This run uses the ASAP7 PDK with modified .lib files. The gates' delay, capacitance and power values were changed, so the results differ from those of the original ASAP7. The other PDK files (.lef, .gds, wire RC) are unchanged.

**config.mk**
```make
export PLATFORM = asap7
export DESIGN_NAME = rtoc_ttl_out_driver
export DESIGN_NICKNAME = d
export VERILOG_FILES = /design/src/rtl/rtoc_ttl_out_driver.sv
export SDC_FILE = /design/constraint.sdc
export NUM_CORES = 1
export LEC_CHECK = 0
export BUFFER_PORTS_ARGS = -buffer_cell BUFx2_ASAP7_75t_R
export CAP_MARGIN = 25
export CORE_ASPECT_RATIO = 0.75
export CORE_UTILIZATION = 52
export CORNER = TC
export CTS_CLUSTER_SIZE = 30
export DETAILED_ROUTE_END_ITERATION = 8
export HOLD_SLACK_MARGIN = 6.0
export PLACE_DENSITY = 0.82
export SKIP_LAST_GASP = 1
export SYNTH_ARGS = -nofsm -noshare
export SYNTH_HDL_FRONTEND = slang
export SYNTH_SLANG_ARGS = --single-unit
export TC_NLDM_LIB_FILES = /design/modified/asap7sc7p5t_AO_RVT_TT_nldm_211120.lib /design/modified/asap7sc7p5t_INVBUF_RVT_TT_nldm_220122.lib /design/modified/asap7sc7p5t_OA_RVT_TT_nldm_211120.lib /design/modified/asap7sc7p5t_SIMPLE_RVT_TT_nldm_211120.lib /design/modified/asap7sc7p5t_SEQ_RVT_TT_nldm_220123.lib
```
**constraint.sdc**
```tcl
# times in ps, capacitances in fF
create_clock -name clk -period 830 [get_ports clk]
set_clock_uncertainty 20 [all_clocks]
set_input_delay 83 -clock clk [delete_from_list [all_inputs] [get_ports clk]]
set_output_delay 83 -clock clk [all_outputs]
set_load 1 [all_outputs]
```
**src/rtl/rtoc_ttl_out_driver.sv**
```systemverilog
// ---------------------------------------------------------------------------
// rtoc_ttl_out_driver
//
// Output stage placed after the real-time output FIFO core. Each cycle in
// which counter_matched is high carries a due event in rto_out. The low
// DATA_LEN bits of that word become the new logical channel levels. This
// block registers those levels onto the physical TTL pins and adds the
// following features:
//   * per-channel polarity inversion (logical -> physical),
//   * a software override of the physical pins,
//   * a minimum-hold guard that flags level changes arriving too soon,
//   * saturating per-channel rising-edge counters for readback.
//
// Ports
//   clk              system clock
//   reset            asynchronous, active-high reset
//   counter_matched  one-cycle strobe: rto_out carries a due event
//   rto_out[127:0]   event word: [127:64] timestamp, [DATA_LEN-1:0] levels
//   invert           per-channel physical polarity inversion
//   override_en      1 = pins driven from override_val
//   override_val     physical pin levels while override_en=1
//   count_clear      synchronous clear of all edge counters
//   ttl_out          registered physical pin levels
//   level            scheduled logical level (pre-invert, ignores override)
//   edge_count       flattened counters, channel c at [c*COUNT_WIDTH +: COUNT_WIDTH]
//   hold_error       one-cycle pulse on a minimum-hold violation
//   hold_error_data  rto_out word of the most recent violating event
//
// Interface note: there is no backpressure. counter_matched is a qualifier
// only. Every cycle in which it is high is consumed as one event, including
// consecutive cycles.
// ---------------------------------------------------------------------------
module rtoc_ttl_out_driver #(
    parameter int DATA_LEN    = 1,
    parameter int MIN_HOLD    = 4,
    parameter int COUNT_WIDTH = 32
) (
    input  logic                            clk,
    input  logic                            reset,
    input  logic                            counter_matched,
    input  logic [127:0]                    rto_out,
    input  logic [DATA_LEN-1:0]             invert,
    input  logic                            override_en,
    input  logic [DATA_LEN-1:0]             override_val,
    input  logic                            count_clear,
    output logic [DATA_LEN-1:0]             ttl_out,
    output logic [DATA_LEN-1:0]             level,
    output logic [DATA_LEN*COUNT_WIDTH-1:0] edge_count,
    output logic                            hold_error,
    output logic [127:0]                    hold_error_data
);

    // The hold counter needs a nonzero width even when the guard is
    // disabled. With MIN_HOLD=0 it is reloaded with zero, so it never
    // becomes busy.
    localparam int            HW          = (MIN_HOLD > 0) ? $clog2(MIN_HOLD + 1) : 1;
    localparam logic [HW-1:0] HOLD_RELOAD = (MIN_HOLD > 0) ? HW'(MIN_HOLD - 1) : '0;
    localparam logic [HW-1:0] HOLD_ONE    = HW'(1);
    localparam logic [COUNT_WIDTH-1:0] CNT_ONE = COUNT_WIDTH'(1);
    localparam bit            GUARD_ON    = (MIN_HOLD > 0);

    // State registers
    logic [DATA_LEN-1:0]    level_q, level_d;
    logic [DATA_LEN-1:0]    ttl_q, ttl_d;
    logic [HW-1:0]          hold_q [DATA_LEN];
    logic [HW-1:0]          hold_d [DATA_LEN];
    logic [COUNT_WIDTH-1:0] cnt_q  [DATA_LEN];
    logic [COUNT_WIDTH-1:0] cnt_d  [DATA_LEN];
    logic                   herr_q, herr_d;
    logic [127:0]           herr_data_q, herr_data_d;

    // Combinational helpers
    logic [DATA_LEN-1:0] change;     // channel's level changes this cycle
    logic [DATA_LEN-1:0] hold_busy;  // channel still inside its hold window
    logic [DATA_LEN-1:0] rise;       // logical 0->1 at the coming edge
    logic                violation;

    always_comb begin
        level_d     = level_q;
        ttl_d       = ttl_q;
        herr_d      = 1'b0;
        herr_data_d = herr_data_q;
        change      = '0;
        hold_busy   = '0;
        rise        = '0;
        violation   = 1'b0;

        if (counter_matched) begin
            level_d = rto_out[DATA_LEN-1:0];
            change  = rto_out[DATA_LEN-1:0] ^ level_q;
        end

        // The pin tracks the level being registered at this same edge. This
        // gives the pin the same one-cycle latency as the level register.
        // Override replaces only the pin value. Scheduling continues.
        if (override_en) begin
            ttl_d = override_val;
        end else begin
            ttl_d = level_d ^ invert;
        end

        for (int c = 0; c < DATA_LEN; c++) begin
            hold_busy[c] = (hold_q[c] != '0);
            if (change[c]) begin
                hold_d[c] = HOLD_RELOAD;
            end else if (hold_busy[c]) begin
                hold_d[c] = hold_q[c] - HOLD_ONE;
            end else begin
                hold_d[c] = hold_q[c];
            end
        end

        // A violating change is still applied. The guard only reports it.
        // Several channels violating together raise a single pulse.
        violation = GUARD_ON && (|(change & hold_busy));
        if (violation) begin
            herr_d      = 1'b1;
            herr_data_d = rto_out;
        end

        // The counters are logical. They follow level, not the pin, so
        // invert and override do not affect them.
        rise = level_d & ~level_q;
        for (int c = 0; c < DATA_LEN; c++) begin
            if (count_clear) begin
                cnt_d[c] = '0;
            end else if (rise[c] && !(&cnt_q[c])) begin
                cnt_d[c] = cnt_q[c] + CNT_ONE;
            end else begin
                cnt_d[c] = cnt_q[c];
            end
        end
    end

    always_ff @(posedge clk or posedge reset) begin
        if (reset) begin
            level_q     <= '0;
            ttl_q       <= '0;
            herr_q      <= 1'b0;
            herr_data_q <= '0;
            for (int c = 0; c < DATA_LEN; c++) begin
                hold_q[c] <= '0;
                cnt_q[c]  <= '0;
            end
        end else begin
            level_q     <= level_d;
            ttl_q       <= ttl_d;
            herr_q      <= herr_d;
            herr_data_q <= herr_data_d;
            for (int c = 0; c < DATA_LEN; c++) begin
                hold_q[c] <= hold_d[c];
                cnt_q[c]  <= cnt_d[c];
            end
        end
    end

    assign ttl_out         = ttl_q;
    assign level           = level_q;
    assign hold_error      = herr_q;
    assign hold_error_data = herr_data_q;

    for (genvar g = 0; g < DATA_LEN; g++) begin : g_cnt_flat
        assign edge_count[g*COUNT_WIDTH +: COUNT_WIDTH] = cnt_q[g];
    end

endmodule

```
**asap7_excerpts/config.mk**
```make
# Excerpt of asap7/config.mk
# The design's config.mk overrides what is set with ?=.
export DONT_USE_CELLS          = *x1p*_ASAP7* *xp*_ASAP7*
export DONT_USE_CELLS          += SDF* ICG*
export IO_PLACER_H             ?= M4
export IO_PLACER_V             ?= M5
export PLACE_DENSITY ?= 0.60
export MIN_ROUTING_LAYER       ?= M2
export MIN_CLK_ROUTING_LAYER   ?= M4
export MAX_ROUTING_LAYER       ?= M7
```
**asap7_excerpts/tech.lef**
```lef
# Excerpt of asap7/lef/asap7_tech_1x_201209.lef
LAYER M2
  TYPE ROUTING ;
  DIRECTION HORIZONTAL ;
  WIDTH 0.018 ;
  PITCH 0.045 0.036 ;
END M2
LAYER M3
  TYPE ROUTING ;
  DIRECTION VERTICAL ;
  PITCH 0.036 ;
  WIDTH 0.018 ;
END M3
LAYER M4
  TYPE ROUTING ;
  DIRECTION HORIZONTAL ;
  PITCH 0.048 ;
  WIDTH 0.024 ;
END M4
LAYER M5
  TYPE ROUTING ;
  DIRECTION VERTICAL ;
  PITCH 0.048 ;
  WIDTH 0.024 ;
END M5
LAYER M6
  TYPE ROUTING ;
  DIRECTION HORIZONTAL ;
  PITCH 0.064 ;
  WIDTH 0.032 ;
END M6
LAYER M7
  TYPE ROUTING ;
  DIRECTION VERTICAL ;
  PITCH 0.064 ;
  WIDTH 0.032 ;
  TYPE ROUTING ;
  DIRECTION VERTICAL ;
END M7
# Excerpt of asap7/lef/asap7sc7p5t_28_R_1x_220121a.lef
SITE asap7sc7p5t
  CLASS CORE ;
  SIZE 0.054 BY 0.270 ;
END asap7sc7p5t
```
**asap7_excerpts/setRC.tcl**
```tcl
# Excerpt of asap7/setRC.tcl
# kohm/um and fF/um, for estimates until the routed wires are extracted.
set_layer_rc -layer M2 -resistance 4.62311E-02 -capacitance 1.84542E-01
set_layer_rc -layer M3 -resistance 3.63251E-02 -capacitance 1.53955E-01
set_layer_rc -layer M4 -resistance 2.03083E-02 -capacitance 1.89434E-01
set_layer_rc -layer M5 -resistance 1.93005E-02 -capacitance 1.71593E-01
set_layer_rc -layer M6 -resistance 1.18619E-02 -capacitance 1.76146E-01
set_layer_rc -layer M7 -resistance 1.25311E-02 -capacitance 1.47030E-01
set_wire_rc -signal -resistance 3.23151E-02 -capacitance 1.73323E-01
set_wire_rc -clock -resistance 5.13971E-02 -capacitance 1.44549E-01
```
**asap7_excerpts/modified/cells.lib**
```liberty
/* modified .lib (not the original values) */
/* An excerpt, not the whole library; the values are the modified ones that the flow read. It holds,
   for a selection of cell families, the type with the most instances after synthesis (run 1). Some
   cells of the worst setup path after layout (run 1) are included. Some of that path's arcs have
   their delay table, with only the index points near the path's slews and loads. Further tables are
   examples, with their first few index points only. All files have the units and conditions of the
   first. Everything else is left out. */
/* /design/modified/asap7sc7p5t_AO_RVT_TT_nldm_211120.lib (modified) */
library (asap7sc7p5t_AO_RVT_TT_nldm_211120) {
  delay_model : table_lookup;
  capacitive_load_unit (1,ff);
  leakage_power_unit : "1pW";
  time_unit : "1ps";
  voltage_unit : "1V";
  nom_voltage : 0.7;
  lu_table_template (delay_template_7x7_x1) {
    variable_1 : input_net_transition;
    variable_2 : total_output_net_capacitance;
  }
  cell (AO21x1_ASAP7_75t_R) {
    area : 0.08748;
    leakage_power () {
      value : 93.4264;
    }
    pin (Y) {
      direction : output;
      function : "(A1 * A2) + (B)";
      timing () {
        related_pin : "A1";
        timing_sense : positive_unate;
        timing_type : combinational;
        cell_rise (delay_template_7x7_x1) {
          index_1 ("5, 10, 20");
          index_2 ("0.72, 1.44");
          values ( \
            "23.2233, 27.7815", \
            "24.7664, 29.3224", \
            "27.601, 32.1617" \
          );
        }
      }
    }
    pin (A1) {
      direction : input;
      capacitance : 0.550465;
    }
    pin (A2) {
      direction : input;
      capacitance : 0.56432;
    }
    pin (B) {
      direction : input;
      capacitance : 0.56503;
    }
  }
}
/* /design/modified/asap7sc7p5t_INVBUF_RVT_TT_nldm_220122.lib (modified) */
library (asap7sc7p5t_INVBUF_RVT_TT_nldm_211120) {
  lu_table_template (delay_template_7x7_x1) {
    variable_1 : input_net_transition;
    variable_2 : total_output_net_capacitance;
  }
  cell (BUFx2_ASAP7_75t_R) {
    area : 0.0729;
    leakage_power () {
      value : 57.2989;
    }
    pin (Y) {
      direction : output;
      function : "A";
      timing () {
        related_pin : "A";
        timing_sense : positive_unate;
        timing_type : combinational;
        cell_rise (delay_template_7x7_x1) {
          index_1 ("5, 10");
          index_2 ("1.44, 2.88");
          values ( \
            "25.0231, 29.9223", \
            "27.6498, 32.446" \
          );
        }
      }
    }
    pin (A) {
      direction : input;
      capacitance : 0.368653;
    }
  }
  cell (INVx1_ASAP7_75t_R) {
    area : 0.04374;
    leakage_power () {
      value : 19.9519;
    }
    pin (Y) {
      direction : output;
      function : "!A";
      timing () {
        related_pin : "A";
        timing_sense : negative_unate;
        timing_type : combinational;
        cell_rise (delay_template_7x7_x1) {
          index_1 ("5, 10");
          index_2 ("0.72, 1.44");
          values ( \
            "10.4989, 14.9587", \
            "13.223, 17.6562" \
          );
        }
      }
    }
    pin (A) {
      direction : input;
      capacitance : 0.60133;
    }
  }
}
/* /design/modified/asap7sc7p5t_OA_RVT_TT_nldm_211120.lib (modified) */
library (asap7sc7p5t_OA_RVT_TT_nldm_211120) {
  lu_table_template (delay_template_7x7_x1) {
    variable_1 : input_net_transition;
    variable_2 : total_output_net_capacitance;
  }
  power_lut_template (power_template_7x7_x1) {
    variable_1 : input_transition_time;
    variable_2 : total_output_net_capacitance;
  }
  cell (OA21x2_ASAP7_75t_R) {
    area : 0.10206;
    leakage_power () {
      value : 131.588;
    }
    pin (Y) {
      direction : output;
      function : "(A1 * B) + (A2 * B)";
      internal_power () {
        related_pin : "B";
        when : "(!A1 * A2)";
        rise_power (power_template_7x7_x1) {
          index_1 ("5, 10, 20");
          index_2 ("1.44, 2.88, 5.76");
          values ( \
            "0.229987, 0.241101, 0.252377", \
            "0.225084, 0.235863, 0.247427", \
            "0.219543, 0.224533, 0.237093" \
          );
        }
      }
    }
    pin (A1) {
      direction : input;
      capacitance : 0.488122;
    }
    pin (A2) {
      direction : input;
      capacitance : 0.514704;
    }
    pin (B) {
      direction : input;
      capacitance : 0.503936;
    }
  }
  cell (OAI21x1_ASAP7_75t_R) {
    area : 0.11664;
    pin (Y) {
      direction : output;
      function : "(!A1 * !A2) + (!B)";
      timing () {
        related_pin : "A2";
        timing_sense : negative_unate;
        timing_type : combinational;
        cell_rise (delay_template_7x7_x1) {
          index_1 ("40, 80, 160");
          index_2 ("11.52, 23.04");
          values ( \
            "85.9484, 147.9", \
            "100.907, 162.861", \
            "127.071, 192.857" \
          );
        }
      }
    }
    pin (A1) {
      direction : input;
      capacitance : 0.978912;
    }
    pin (A2) {
      direction : input;
      capacitance : 0.838197;
    }
    pin (B) {
      direction : input;
      capacitance : 1.10061;
    }
  }
}
/* /design/modified/asap7sc7p5t_SIMPLE_RVT_TT_nldm_211120.lib (modified) */
library (asap7sc7p5t_SIMPLE_RVT_TT_nldm_211120) {
  lu_table_template (delay_template_7x7_x1) {
    variable_1 : input_net_transition;
    variable_2 : total_output_net_capacitance;
  }
  power_lut_template (power_template_7x7_x1) {
    variable_1 : input_transition_time;
    variable_2 : total_output_net_capacitance;
  }
  cell (AND3x1_ASAP7_75t_R) {
    area : 0.08748;
    leakage_power () {
      value : 48.3648;
    }
    pin (Y) {
      direction : output;
      function : "(A * B * C)";
      timing () {
        related_pin : "A";
        timing_sense : positive_unate;
        timing_type : combinational;
        cell_rise (delay_template_7x7_x1) {
          index_1 ("5, 10, 20");
          index_2 ("0.72, 1.44, 2.88");
          values ( \
            "21.4651, 25.1719, 31.5111", \
            "22.735, 26.4881, 32.7545", \
            "25.5438, 29.189, 35.5172" \
          );
        }
      }
    }
    pin (A) {
      direction : input;
      capacitance : 0.460009;
    }
    pin (B) {
      direction : input;
      capacitance : 0.431352;
    }
    pin (C) {
      direction : input;
      capacitance : 0.430786;
    }
  }
  cell (NAND2x1_ASAP7_75t_R) {
    area : 0.08748;
    leakage_power () {
      value : 41.9683;
    }
    pin (Y) {
      direction : output;
      function : "(!A) + (!B)";
      timing () {
        related_pin : "A";
        timing_sense : negative_unate;
        timing_type : combinational;
        cell_rise (delay_template_7x7_x1) {
          index_1 ("5, 10, 20");
          index_2 ("0.72, 1.44, 2.88");
          values ( \
            "9.85825, 12.6742, 18.1667", \
            "11.4879, 14.3963, 19.8704", \
            "14.9632, 17.8168, 23.3587" \
          );
        }
      }
    }
    pin (A) {
      direction : input;
      capacitance : 0.782245;
    }
    pin (B) {
      direction : input;
      capacitance : 0.782361;
    }
  }
  cell (NOR2x1_ASAP7_75t_R) {
    area : 0.08748;
    leakage_power () {
      value : 58.2646;
    }
    pin (Y) {
      direction : output;
      function : "(!A * !B)";
      timing () {
        related_pin : "A";
        timing_sense : negative_unate;
        timing_type : combinational;
        cell_rise (delay_template_7x7_x1) {
          index_1 ("5, 10, 20");
          index_2 ("0.72, 1.44");
          values ( \
            "8.54645, 11.13", \
            "9.93105, 12.535", \
            "12.1294, 15.0269" \
          );
        }
      }
    }
    pin (A) {
      direction : input;
      capacitance : 0.75102;
    }
    pin (B) {
      direction : input;
      capacitance : 0.762885;
    }
  }
  cell (OR3x1_ASAP7_75t_R) {
    area : 0.08748;
    leakage_power () {
      value : 64.2112;
    }
    pin (Y) {
      direction : output;
      function : "(A) + (B) + (C)";
      internal_power () {
        related_pin : "C";
        rise_power (power_template_7x7_x1) {
          index_1 ("5, 10, 20");
          index_2 ("0.72, 1.44, 2.88");
          values ( \
            "0.0801767, 0.0835312, 0.0864254", \
            "0.0772205, 0.0805127, 0.0839321", \
            "0.0741437, 0.0767179, 0.0795312" \
          );
        }
      }
    }
    pin (A) {
      direction : input;
      capacitance : 0.425886;
    }
    pin (B) {
      direction : input;
      capacitance : 0.398205;
    }
    pin (C) {
      direction : input;
      capacitance : 0.398411;
    }
  }
  cell (OR5x1_ASAP7_75t_R) {
    area : 0.11664;
    pin (Y) {
      direction : output;
      function : "(A) + (B) + (C) + (D) + (E)";
      timing () {
        related_pin : "B";
        timing_sense : positive_unate;
        timing_type : combinational;
        cell_fall (delay_template_7x7_x1) {
          index_1 ("20, 40, 80");
          index_2 ("1.44, 2.88");
          values ( \
            "72.9828, 83.9996", \
            "79.5579, 90.5654", \
            "91.6017, 103.025" \
          );
        }
      }
    }
    pin (A) {
      direction : input;
      capacitance : 0.371996;
    }
    pin (B) {
      direction : input;
      capacitance : 0.33816;
    }
    pin (C) {
      direction : input;
      capacitance : 0.336964;
    }
    pin (D) {
      direction : input;
      capacitance : 0.337418;
    }
    pin (E) {
      direction : input;
      capacitance : 0.36428;
    }
  }
  cell (OR5x2_ASAP7_75t_R) {
    area : 0.13122;
    pin (Y) {
      direction : output;
      function : "(A) + (B) + (C) + (D) + (E)";
      timing () {
        related_pin : "E";
        timing_sense : positive_unate;
        timing_type : combinational;
        cell_rise (delay_template_7x7_x1) {
          index_1 ("160, 320");
          index_2 ("1.44, 2.88");
          values ( \
            "87.9878, 94.1509", \
            "115.02, 122.07" \
          );
        }
      }
    }
    pin (A) {
      direction : input;
      capacitance : 0.372316;
    }
    pin (B) {
      direction : input;
      capacitance : 0.338024;
    }
    pin (C) {
      direction : input;
      capacitance : 0.336696;
    }
    pin (D) {
      direction : input;
      capacitance : 0.337789;
    }
    pin (E) {
      direction : input;
      capacitance : 0.364459;
    }
  }
  cell (TIEHIx1_ASAP7_75t_R) {
    area : 0.04374;
    leakage_power () {
      value : 0.727771;
    }
    pin (H) {
      direction : output;
      function : "1";
    }
  }
  cell (XNOR2x2_ASAP7_75t_R) {
    area : 0.16038;
    leakage_power () {
      value : 134.826;
    }
    pin (Y) {
      direction : output;
      function : "(A * B) + (!A * !B)";
      timing () {
        related_pin : "A";
        timing_sense : positive_unate;
        timing_type : combinational;
        when : "B";
        cell_rise (delay_template_7x7_x1) {
          index_1 ("5, 10, 20");
          index_2 ("1.44, 2.88");
          values ( \
            "31.2817, 36.561", \
            "32.9311, 38.2096", \
            "36.1425, 41.4036" \
          );
        }
      }
    }
    pin (A) {
      direction : input;
      capacitance : 0.807304;
    }
    pin (B) {
      direction : input;
      capacitance : 0.780489;
    }
  }
}
/* /design/modified/asap7sc7p5t_SEQ_RVT_TT_nldm_220123.lib (modified) */
library (asap7sc7p5t_SEQ_RVT_TT_nldm_220123) {
  lu_table_template (delay_template_7x7) {
    variable_1 : input_net_transition;
    variable_2 : total_output_net_capacitance;
  }
  power_lut_template (passive_power_template_7x1) {
    variable_1 : input_transition_time;
  }
  cell (DFFASRHQNx1_ASAP7_75t_R) {
    area : 0.37908;
    leakage_power () {
      value : 115.422;
    }
    pin (QN) {
      direction : output;
      function : "IQN";
      timing () {
        related_pin : "CLK";
        timing_sense : non_unate;
        timing_type : rising_edge;
        cell_fall (delay_template_7x7) {
          index_1 ("20, 40");
          index_2 ("0.72, 1.44, 2.88");
          values ( \
            "79.1916, 87.2393, 99.7826", \
            "86.9996, 95.057, 107.604" \
          );
        }
      }
    }
    pin (CLK) {
      direction : input;
      capacitance : 0.402722;
      internal_power () {
        when : "(!D * !RESETN * !SETN * !QN)";
        rise_power (passive_power_template_7x1) {
          index_1 ("5, 10, 20");
          values ( \
            "0.248323, 0.24562, 0.241082" \
          );
        }
      }
    }
    pin (D) {
      direction : input;
      capacitance : 0.488661;
    }
    pin (RESETN) {
      direction : input;
      capacitance : 0.643617;
    }
    pin (SETN) {
      direction : input;
      capacitance : 0.939122;
    }
    ff (IQN,IQNN) {
      clear : "!SETN";
      clocked_on : "CLK";
      next_state : "!D";
      preset : "!RESETN";
    }
  }
}
```
The following results are with the modified .lib, not the original.
# == Word level (Yosys, flattened, before mapping) ==
# Index checks and enable logic that the tools add are counted.
# W data, S select, Z words.
# op_classes
addsub,2
n_mul,0
div_mod_pow,0
n_lt_le_gt_ge,0
eq_ne,0
shifts,0
muxes,8
n_bitwise,5
n_reduce_logical,6
# ops
operator,count
$mux W32,2
$add A32 B1 Y32 const B,1
$reduce_and A32 Y1,1
$mux W3,2
$mux W1,4
$reduce_bool A2 Y1,2
$reduce_bool A3 Y1,1
$sub A3 B1 Y3 const B,1
$and A1 B1 Y1,2
$xor A1 B1 Y1,2
$logic_and A1 B1 Y1,1
$logic_not A1 Y1,1
$not A1 Y1,1
# totals
regBits,166
latch_bits,0
mem_bits_rw,0
mem_bits_ro,0
memories,0

# == Longest topological paths before layout ==
# Gate-level depths: netlist (run 1).
# depth
depth_word,5
ltp_mapped,10

# == Least setup slack after synthesis (run 1) ==
# OpenSTA, ideal clock, no wires.
# synth_timing
path_type,reg2reg
from,register cnt_q (netlist bit edge_count[7])
to,register cnt_q (netlist bit edge_count[30])
setup_time_ps,25.8
arrival_ps,482.1
setup_slack_ps,302.1
path_stages_with_launch,10
period_less_slack_ps,527.9
path_cell_list,DFFASRHQNx1 > OR5x1 > OR2x2 > BUFx6f > OR3x1 > BUFx6f > OAI21x1 > OR5x2 > OA211x2 > BUFx6f
# synth_via
elab_chain_cells,4
elab_cells_between_ends,7
# synth_rtl
element,line_no,rtl
start: declaration,67,logic [COUNT_WIDTH-1:0] cnt_q [DATA_LEN];
start signal: indexed assignment,152,cnt_q[c] <= cnt_d[c];
"parallel branches: the longest is 4 deep, another holds $add A32 B1 Y32",n/a,
# Parallel ways; which one is timed is not known. The select of a mux whose other input is x is not followed.
# A chain may end at the register's enable or synchronous reset.

# == Final worst setup path (run 1) ==
# layout_timing
from,register cnt_q (netlist bit edge_count[17])
to,register cnt_q (netlist bit edge_count[30])
# Same word-level chain as after synthesis.

# == The excerpt's cells in the synthesized netlist (run 1) ==
# synth_cells_by_type
cell_type,count,area_um2
INVx1,170,7.436
DFFASRHQNx1,166,62.927
OA21x2,139,14.186
OR3x1,134,11.722
BUFx2,48,3.499
NOR2x1,14,1.225
AND3x1,13,1.137
AO21x1,10,0.875
XNOR2x2,9,1.443
OAI21x1,6,0.700
NAND2x1,6,0.525
OR5x1,4,0.467
OR5x2,2,0.262
TIEHIx1,1,0.044
other types (18),59,6.940
all cells,781,113.389

# == Cell delays on the worst setup path of the routed design (run 1) ==
# Extracted parasitics: loads include the wires, and delays are computed at the effective capacitance, not at the whole load.
# layout_launch
path_type,reg2reg
launch_clock_arrival_ps,112.2
# layout_arcs
cell_type,arc,edges,input_wire_delay_ps,input_slew_ps,load_fF,cell_delay_ps,out_arrival_ps
DFFASRHQNx1,CLK -> QN,rise -> fall,0.0,22.0,2.70,98.8,211.0
OR5x1,B -> Y,fall -> fall,0.3,51.5,2.33,89.8,301.1
OR4x1,D -> Y,fall -> fall,0.3,43.8,1.64,73.6,375.0
OR3x1,C -> Y,fall -> fall,0.2,32.5,5.83,81.2,456.3
OAI21x1,A2 -> Y,fall -> rise,0.3,71.8,12.61,103.0,559.5
OR5x2,E -> Y,rise -> rise,0.6,171.2,1.55,90.3,650.4
OA211x2,B -> Y,rise -> rise,0.1,25.3,0.56,40.7,691.2
# layout_path_end
arrival_ps,691.3
required_time_ps,896.7
setup_slack_ps,205.5

The following results are with the modified .lib, not the original.
==> Implementation_results.wiki, run 1 <==
{| class="wikitable"
! Metric !! Value
|-
| Final Hold Slack || 11.8 ps
|-
| Clock root cell || BUFx4_ASAP7_75t_R
|-
| Placement-stage worst setup slack || 206 ps
|-
| Area of placed instances || 141 um2
|-
| Overall routing resource usage || 11.6%
|-
| I/O pins || 298
|-
| Max-slew headroom at the worst pin || 32.4%
|-
| Detail Route M4 WL || 500 um
|-
| Area of all placed cells without fillers || 154 um2
|-
| Core Area || 216 um2
|-
| Count of pins over their slew limit || 0
|-
| Area leader, netlist || DFFASRHQNx1_ASAP7_75t_R
|-
| RSZ-0062 raised after global routing || no
|-
| Gate count of the mapped netlist || 781
|-
| Weighted congestion at the end of routability-driven global placement || 0.573
|-
| Transition time at the pin with the least slew margin || 216 ps
|-
| Layout cell share with drive strength beyond 1 || 46.5%
|-
| Largest fanout on the critical path || 18
|-
| Critical register-to-register path startpoint || edge_count[17]
|-
| Area growth syn-to-layout || 35.6%
|-
| Total half-perimeter wirelength after legalization and detailed placement || 1920 um
|-
| Number of DRC violations after detailed-routing iteration 0 || 336
|-
| Yosys cell types || 32
|-
| Number of failing hold endpoints at the final stage || 0
|-
| Wire length of the first global-routing pass || 4130 um
|-
| Vias in the first global route || 7834
|-
| GRT Residual Overflow || 0
|-
| Die span in y || 14.8 um
|-
| Post-synthesis sequential element count || 166
|-
| Kind of critical path || reg2reg
|-
| Fraction of post-synthesis cell area in the top cell type by area || 55.5%
|-
| Slack of the critical path || 205 ps
|-
| Effective utilization at floorplan || 52.5%
|-
| TritonCTS buffer count || 17
|-
| Total design power || 0.917 mW
|-
| N_diodes || 0
|-
| Cells taking the most area after synthesis || DFFASRHQNx1_ASAP7_75t_R, OA21x2_ASAP7_75t_R, OR3x1_ASAP7_75t_R
|-
| Insertion delay of the later-clocked pin in the worst-skew pair || 115 ps
|-
| Per-cell routed wire length || 1.98 um
|-
| Leading post-synthesis cells by instance count || INVx1_ASAP7_75t_R, DFFASRHQNx1_ASAP7_75t_R, OA21x2_ASAP7_75t_R, OR3x1_ASAP7_75t_R, BUFx2_ASAP7_75t_R
|-
| Worst Setup EP || edge_count[30]
|-
| Fillers || 1092
|-
| Reported leakage power || 55.6 nW
|-
| TritonCTS clock tree || done
|-
| Data arrival at the endpoint of the critical path || 691 ps
|-
| R2r worst-path depth || 6
|-
| IR drop worst, VDD || 0.00176 V
|-
| Setup violations, final || 0
|-
| Slack of the worst reg-to-reg path || 205 ps
|-
| Worst hold path type || in2reg
|-
| Clock transition at path regs || 25 ps
|-
| Flip-flop cell with the highest count after synthesis || DFFASRHQNx1_ASAP7_75t_R
|-
| Number of nets in the layout || 1448
|-
| Routed via count divided by cell count || 6.62
|-
| Share of the cycle needed by the critical path after routing || 75.2%
|-
| Clock period minus final worst setup slack || 625 ps
|-
| Count of max-cap constraint violations || 0
|-
| Remaining design rule violation count || 0
|-
| Setup repair bufs after CTS || 0
|-
| Pwr per Cell Area || 5960 mW/mm2
|-
| Critical path endpoint category || flip-flop
|-
| Worst Setup SP || edge_count[17]
|-
| Share of the yosys chip area belonging to registers || 55.5%
|-
| Synth Cell Area || 113 um2
|-
| Data required time of the critical path || 897 ps
|-
| Mean post-synth cell area || 0.145 um2
|-
| Fmax || 1600 MHz
|-
| Final WL || 2810 um
|-
| Overall die area || 282 um2
|-
| Largest net degree at the start of global routing || 101
|-
| Sum of negative setup slack || 0 ps
|-
| Routed length on M3 || 1250 um
|-
| M2 layer wirelength in the final routing || 924 um
|-
| Count of antenna-violating nets left after detailed routing || 0
|-
| Pre-antenna DRT Iters || 4
|-
| Yosys warns || 1
|-
| Floorplan die width || 19.1 um
|-
| Cell depth of the worst min-delay path || 3
|-
| Most common cell in the netlist || INVx1_ASAP7_75t_R
|-
| Number of cells upsized or downsized after cts || 0
|-
| Outcome || finished, final reports clean
|-
| Proportion of synthesized flip-flops having asynchronous set or reset || 100%
|-
| Startpoint Class || flip-flop
|-
| Capture point of the worst reg-to-reg path || edge_count[30]
|-
| Number of levels in the clock H-tree || 4
|-
| Sink count of the clock tree || 166
|-
| Total number of placement rows || 47
|-
| Largest buffer count on any clock path || 2
|-
| Number of I/O port buffers || 297
|-
| Total vias in the final route || 9406
|}
==> area by class of cell <==
class,instances,area (um2),area share (%)
Timing Repair Buffer,406,30.1,19.6
Inverter,170,7.48,4.87
Multi-Input combinational cell,386,38.2,24.9
Clock buffer,20,3.94,2.56
Tap cell,94,2.74,1.78
Clock inverter,12,1.06,0.692
Sequential cell,166,62.9,40.9
Tie cell,166,7.26,4.72
==> registers in the layout (all words and copies together), names as in the netlist <==
signal,cells
edge_count,32
hold_error,1
hold_error_data,128
hold_q,3
level,1
ttl_out,1
==> power breakdown <==
part	total (mW)	switching (mW)	internal [mW]
clock	0.167	0.0839	0.0831
combinational	0.387	0.177	0.210
sequential	0.363	0.0278	0.335
total	0.917	0.288	0.628
==> how the worst min path moves through the flow <==
stage                            start                   end  slack [ps]
floorplan           hold_error_data[0]    hold_error_data[0]          58
global placement    hold_error_data[0]    hold_error_data[0]          62
detailed placement  hold_error_data[0]    hold_error_data[0]          60
CTS                        count_clear         edge_count[3]           6
global route              rto_out[123]  hold_error_data[123]           6
finish                    rto_out[113]  hold_error_data[113]          12
==> layout by cell type (no fill, tap or decap), types with 4 or more instances in the layout <==
| cell type | count |
|---|---|
| BUFx2_ASAP7_75t_R | 399 |
| INVx1_ASAP7_75t_R | 169 |
| DFFASRHQNx1_ASAP7_75t_R | 166 |
| TIEHIx1_ASAP7_75t_R | 166 |
| OA21x2_ASAP7_75t_R | 139 |
| OR3x1_ASAP7_75t_R | 134 |
| BUFx10_ASAP7_75t_R | 16 |
| NOR2x1_ASAP7_75t_R | 14 |
| AND3x1_ASAP7_75t_R | 13 |
| OA211x2_ASAP7_75t_R | 10 |
| AO21x1_ASAP7_75t_R | 10 |
| XNOR2x2_ASAP7_75t_R | 9 |
| BUFx6f_ASAP7_75t_R | 8 |
| OR4x1_ASAP7_75t_R | 7 |
| OR2x2_ASAP7_75t_R | 7 |
| AND2x2_ASAP7_75t_R | 7 |
| INVx4_ASAP7_75t_R | 7 |
| OAI21x1_ASAP7_75t_R | 6 |
| NAND2x1_ASAP7_75t_R | 6 |
| AOI21x1_ASAP7_75t_R | 5 |
| OR5x1_ASAP7_75t_R | 4 |
==> cells by family after synthesis <==
group	count (synthesis)	synth area share, %
buf+inv	228	10.8
xor+xnor	9	1.27
flops	166	55.5
compound gates	175	16.2
other cells	1	0.0386
simple gates	202	16.2
==> per-layer routing <==
metal / global-route usage [%] / share of wire, %
M4: 5.52 / 18
M3: 20.4 / 45
M2: 28.3 / 33
M6: 0 / 0
M5: 3.14 / 4.5
M7: 0 / 0
==> through the flow <==
stage | utilization [%] | std cells
floorplan | - | 946
global placement | 65.5 | 1286
detailed placement | 65.5 | 1286
CTS | 68.1 | 1327
global route | 71.2 | 1420
finish | 71.2 | 1420
==> timing repair <==
| action | 4_1_cts | 5_1_grt |
|---|---|---|
| hold buffers | 9 | 93 |
| endpoints found under the hold margin | 43 | 94 |
| setup endpoints to repair | 0 | 0 |
==> worst max-delay path, stage by stage (launching register included) <==
cell	delay, ps
DFFASRHQNx1_ASAP7_75t_R	99
OR5x1_ASAP7_75t_R	90
OR4x1_ASAP7_75t_R	74
OR3x1_ASAP7_75t_R	81
OAI21x1_ASAP7_75t_R	103
OR5x2_ASAP7_75t_R	90
OA211x2_ASAP7_75t_R	41
Power figures use the tool's default switching activity.
==> inputs of run 2 (changes only) <==
==> constraint.sdc (replaced) <==
# times in ps, capacitances in fF
create_clock -name clk -period 586 [get_ports clk]
set_clock_uncertainty 20 [all_clocks]
set_input_delay 58.6 -clock clk [delete_from_list [all_inputs] [get_ports clk]]
set_output_delay 58.6 -clock clk [all_outputs]
set_load 1 [all_outputs]
The following results are with the modified .lib, not the original.
==> run 2 against run 1 <==
Compared with the run above: flip-flop and latch count unchanged; first-iteration DRC count down 25%; register-to-register slack worse by 170 ps; total power up 46%; count of clock-buffer cells in the layout unchanged; via count up 7.8%; final area up 6.2%; largest cell class unchanged; clock power up 57%; worst hold slack worse by 0.46 ps; die area unchanged; critical path depth up 2; final cell count up 7.9%.
==> Implementation_results.wiki, run 2 (synthesis results as in run 1) <==
{| class="wikitable"
! Metric !! Value
|-
| Critical Path Slowest Stage Cell || DFFASRHQNx1_ASAP7_75t_R
|-
| Core Area || 216 um2
|-
| Largest buffer count on any clock path || 2
|-
| Count of antenna-violating nets left after detailed routing || 0
|-
| Count of pins over their slew limit || 0
|-
| Fmax || 1830 MHz
|-
| Critical path, cell by cell || OR5x1, OR4x1, OR3x1, OAI21x1, BUFx6f, OA31x2, NOR3x1, BUFx2
|-
| Outcome || finished, final reports clean
|-
| Slack of the worst reg-to-reg path || 40 ps
|-
| Overall die area || 282 um2
|-
| Reported leakage power || 59.5 nW
|-
| Remaining design rule violation count || 0
|-
| TritonCTS clock tree || done
|-
| Final WL || 3090 um
|-
| Area taken by multi-input logic gates || 38.2 um2
|-
| Die span in y || 14.8 um
|-
| Largest fanout on the critical path || 11
|-
| R2r worst-path depth || 8
|-
| Area of all placed cells without fillers || 163 um2
|-
| Sink count of the clock tree || 166
|-
| Pre-antenna DRT Iters || 4
|-
| Critical path endpoint category || flip-flop
|-
| Worst hold path type || in2reg
|-
| M2 layer wirelength in the final routing || 970 um
|-
| Area of placed instances || 141 um2
|-
| Data arrival at the endpoint of the critical path || 632 ps
|-
| N_diodes || 0
|-
| Count of max-cap constraint violations || 0
|-
| Share of the cycle needed by the critical path after routing || 93.1%
|-
| Max reg flops || 128
|-
| Commonest non-fill, non-tap cell in the layout || BUFx2_ASAP7_75t_R
|-
| Largest net degree at the start of global routing || 131
|-
| Detail Route M4 WL || 517 um
|-
| Setup violations, final || 0
|-
| Insertion delay of the later-clocked pin in the worst-skew pair || 115 ps
|-
| Transition time at the pin with the least slew margin || 282 ps
|-
| Per-cell routed wire length || 2.02 um
|-
| Effective utilization at floorplan || 52.5%
|-
| Clock transition at path regs || 25 ps
|-
| Data required time of the critical path || 673 ps
|-
| Vias in the first global route || 8844
|-
| Final Hold Slack || 11.3 ps
|-
| Cell family with the largest share of critical-path delay || simple AND/OR/NAND/NOR gates
|-
| Number of cells upsized or downsized after cts || 0
|-
| Sum of negative setup slack || 0 ps
|-
| Number of levels in the clock H-tree || 4
|-
| Pwr per Cell Area || 8220 mW/mm2
|-
| Fillers || 924
|-
| Floorplan die width || 19.1 um
|-
| Cell depth of the worst min-delay path || 4
|-
| Hold EP || hold_error_data[89]
|-
| Number of I/O port buffers || 297
|-
| Setup repair bufs after CTS || 0
|-
| IR drop worst, VDD || 0.00256 V
|-
| Clock period minus final worst setup slack || 546 ps
|-
| Overall routing resource usage || 12.5%
|-
| Final standard cell count with taps included and fillers excluded || 1532
|-
| Weighted congestion at the end of routability-driven global placement || 0.564
|-
| Max-slew headroom at the worst pin || 11.9%
|-
| Post-CTS Hold Buffers || 144
|-
| Routed via count divided by cell count || 6.62
|-
| Launch point of the worst hold path || rto_out[89]
|-
| Number of nets in the layout || 1560
|-
| RSZ-0062 raised after global routing || no
|-
| Total half-perimeter wirelength after legalization and detailed placement || 1930 um
|-
| Area growth syn-to-layout || 44.0%
|-
| Startpoint Class || flip-flop
|-
| Clock root cell || BUFx4_ASAP7_75t_R
|-
| TritonCTS buffer count || 17
|-
| Capture point of the worst reg-to-reg path || edge_count[29]
|-
| Placed cell count || 1287
|-
| Total vias in the final route || 10141
|-
| Wire length of the first global-routing pass || 4510 um
|-
| Kind of critical path || reg2reg
|-
| Largest stage delay on the critical path || 98 ps
|-
| Number of buffers and inverters on the critical path || 2
|-
| Critical register-to-register path startpoint || edge_count[17]
|-
| Total number of placement rows || 47
|-
| Sequential cell area || 62.9 um2
|-
| Leading cell types in the layout, fill and taps excluded || BUFx2_ASAP7_75t_R, INVx1_ASAP7_75t_R, DFFASRHQNx1_ASAP7_75t_R, TIEHIx1_ASAP7_75t_R, OA21x2_ASAP7_75t_R
|-
| Number of DRC violations after detailed-routing iteration 0 || 253
|-
| GRT Residual Overflow || 0
|-
| I/O pins || 298
|-
| Number of failing hold endpoints at the final stage || 0
|-
| Routed length on M3 || 1460 um
|-
| Layout cell share with drive strength beyond 1 || 50.7%
|}
## run 2: cell count changes in the layout (fill, tap and decap cells not counted)
| cell | before | now |
|---|---|---|
| BUFx4_ASAP7_75t_R | 2 | 1 |
| CKINVDCx6p67_ASAP7_75t_R | 0 | 2 |
| CKINVDCx5p33_ASAP7_75t_R | 0 | 1 |
| INVx2_ASAP7_75t_R | 2 | 0 |
| BUFx2_ASAP7_75t_R | 399 | 510 |
| INVx4_ASAP7_75t_R | 7 | 2 |
| INVx6_ASAP7_75t_R | 1 | 5 |
| BUFx16f_ASAP7_75t_R | 1 | 3 |
## run 2: worst max-delay path by stage
stage,endpoint,slack (ps),cells after the start,from
6_report,edge_count[29],40,8,edge_count[17]
5_1_grt,edge_count[29],23,8,edge_count[17]
4_1_cts,edge_count[29],42,8,edge_count[17]
3_5_place_dp,edge_count[30],43,6,edge_count[17]
3_3_place_gp,edge_count[30],51,6,edge_count[17]
2_1_floorplan,edge_count[30],58,9,edge_count[7]
## run 2: power breakdown
group          leakage (nW)  total [mW]  switching (mW)  internal [mW]
logic                  44.1       0.564           0.258          0.306
registers              11.9       0.516          0.0412          0.475
clock network          3.42       0.263           0.130          0.134
## run 2: final cells by class
cell class / instances / area share [%]
clock inverters: 12 / 1.21
repair buffers: 518 / 23.5
inverters: 170 / 4.60
tie cells: 166 / 4.45
multi-input cells: 386 / 23.4
flip-flops and latches: 166 / 38.5
clock buffers: 20 / 2.65
well taps: 94 / 1.68
## run 2: stage by stage
stage / setup WS [ps] / power [mW] / utilization [%]
after global routing: 23.0 / 1.39 / 75.6
final: 40.3 / 1.34 / 75.6
after detailed placement: 43.0 / 1.06 / 65.5
after CTS: 42.1 / 1.33 / 73.3
after floorplan: 58.1 / 0.889 / -
after global placement: 51.5 / 1.05 / 65.5
## run 2: metal layers
| layer | vias to the layer above | part of all wire [%] | track usage [%] |
|---|---|---|---|
| M1 | 3627 | - | - |
| M2 | 5332 | 31 | 28.8 |
| M3 | 1005 | 47 | 23.9 |
| M4 | 173 | 17 | 5.51 |
| M5 | 2 | 4.7 | 3.53 |
| M6 | 2 | 0 | 0 |
| M7 | - | 0.13 | 0 |
## run 2: worst reg2reg max path: stages, from the launching register on
cell,delay [ps]
DFFASRHQNx1_ASAP7_75t_R,98
OR5x1_ASAP7_75t_R,87
OR4x1_ASAP7_75t_R,72
OR3x1_ASAP7_75t_R,58
OAI21x1_ASAP7_75t_R,61
BUFx6f_ASAP7_75t_R,55
OA31x2_ASAP7_75t_R,44
NOR3x1_ASAP7_75t_R,14
BUFx2_ASAP7_75t_R,31
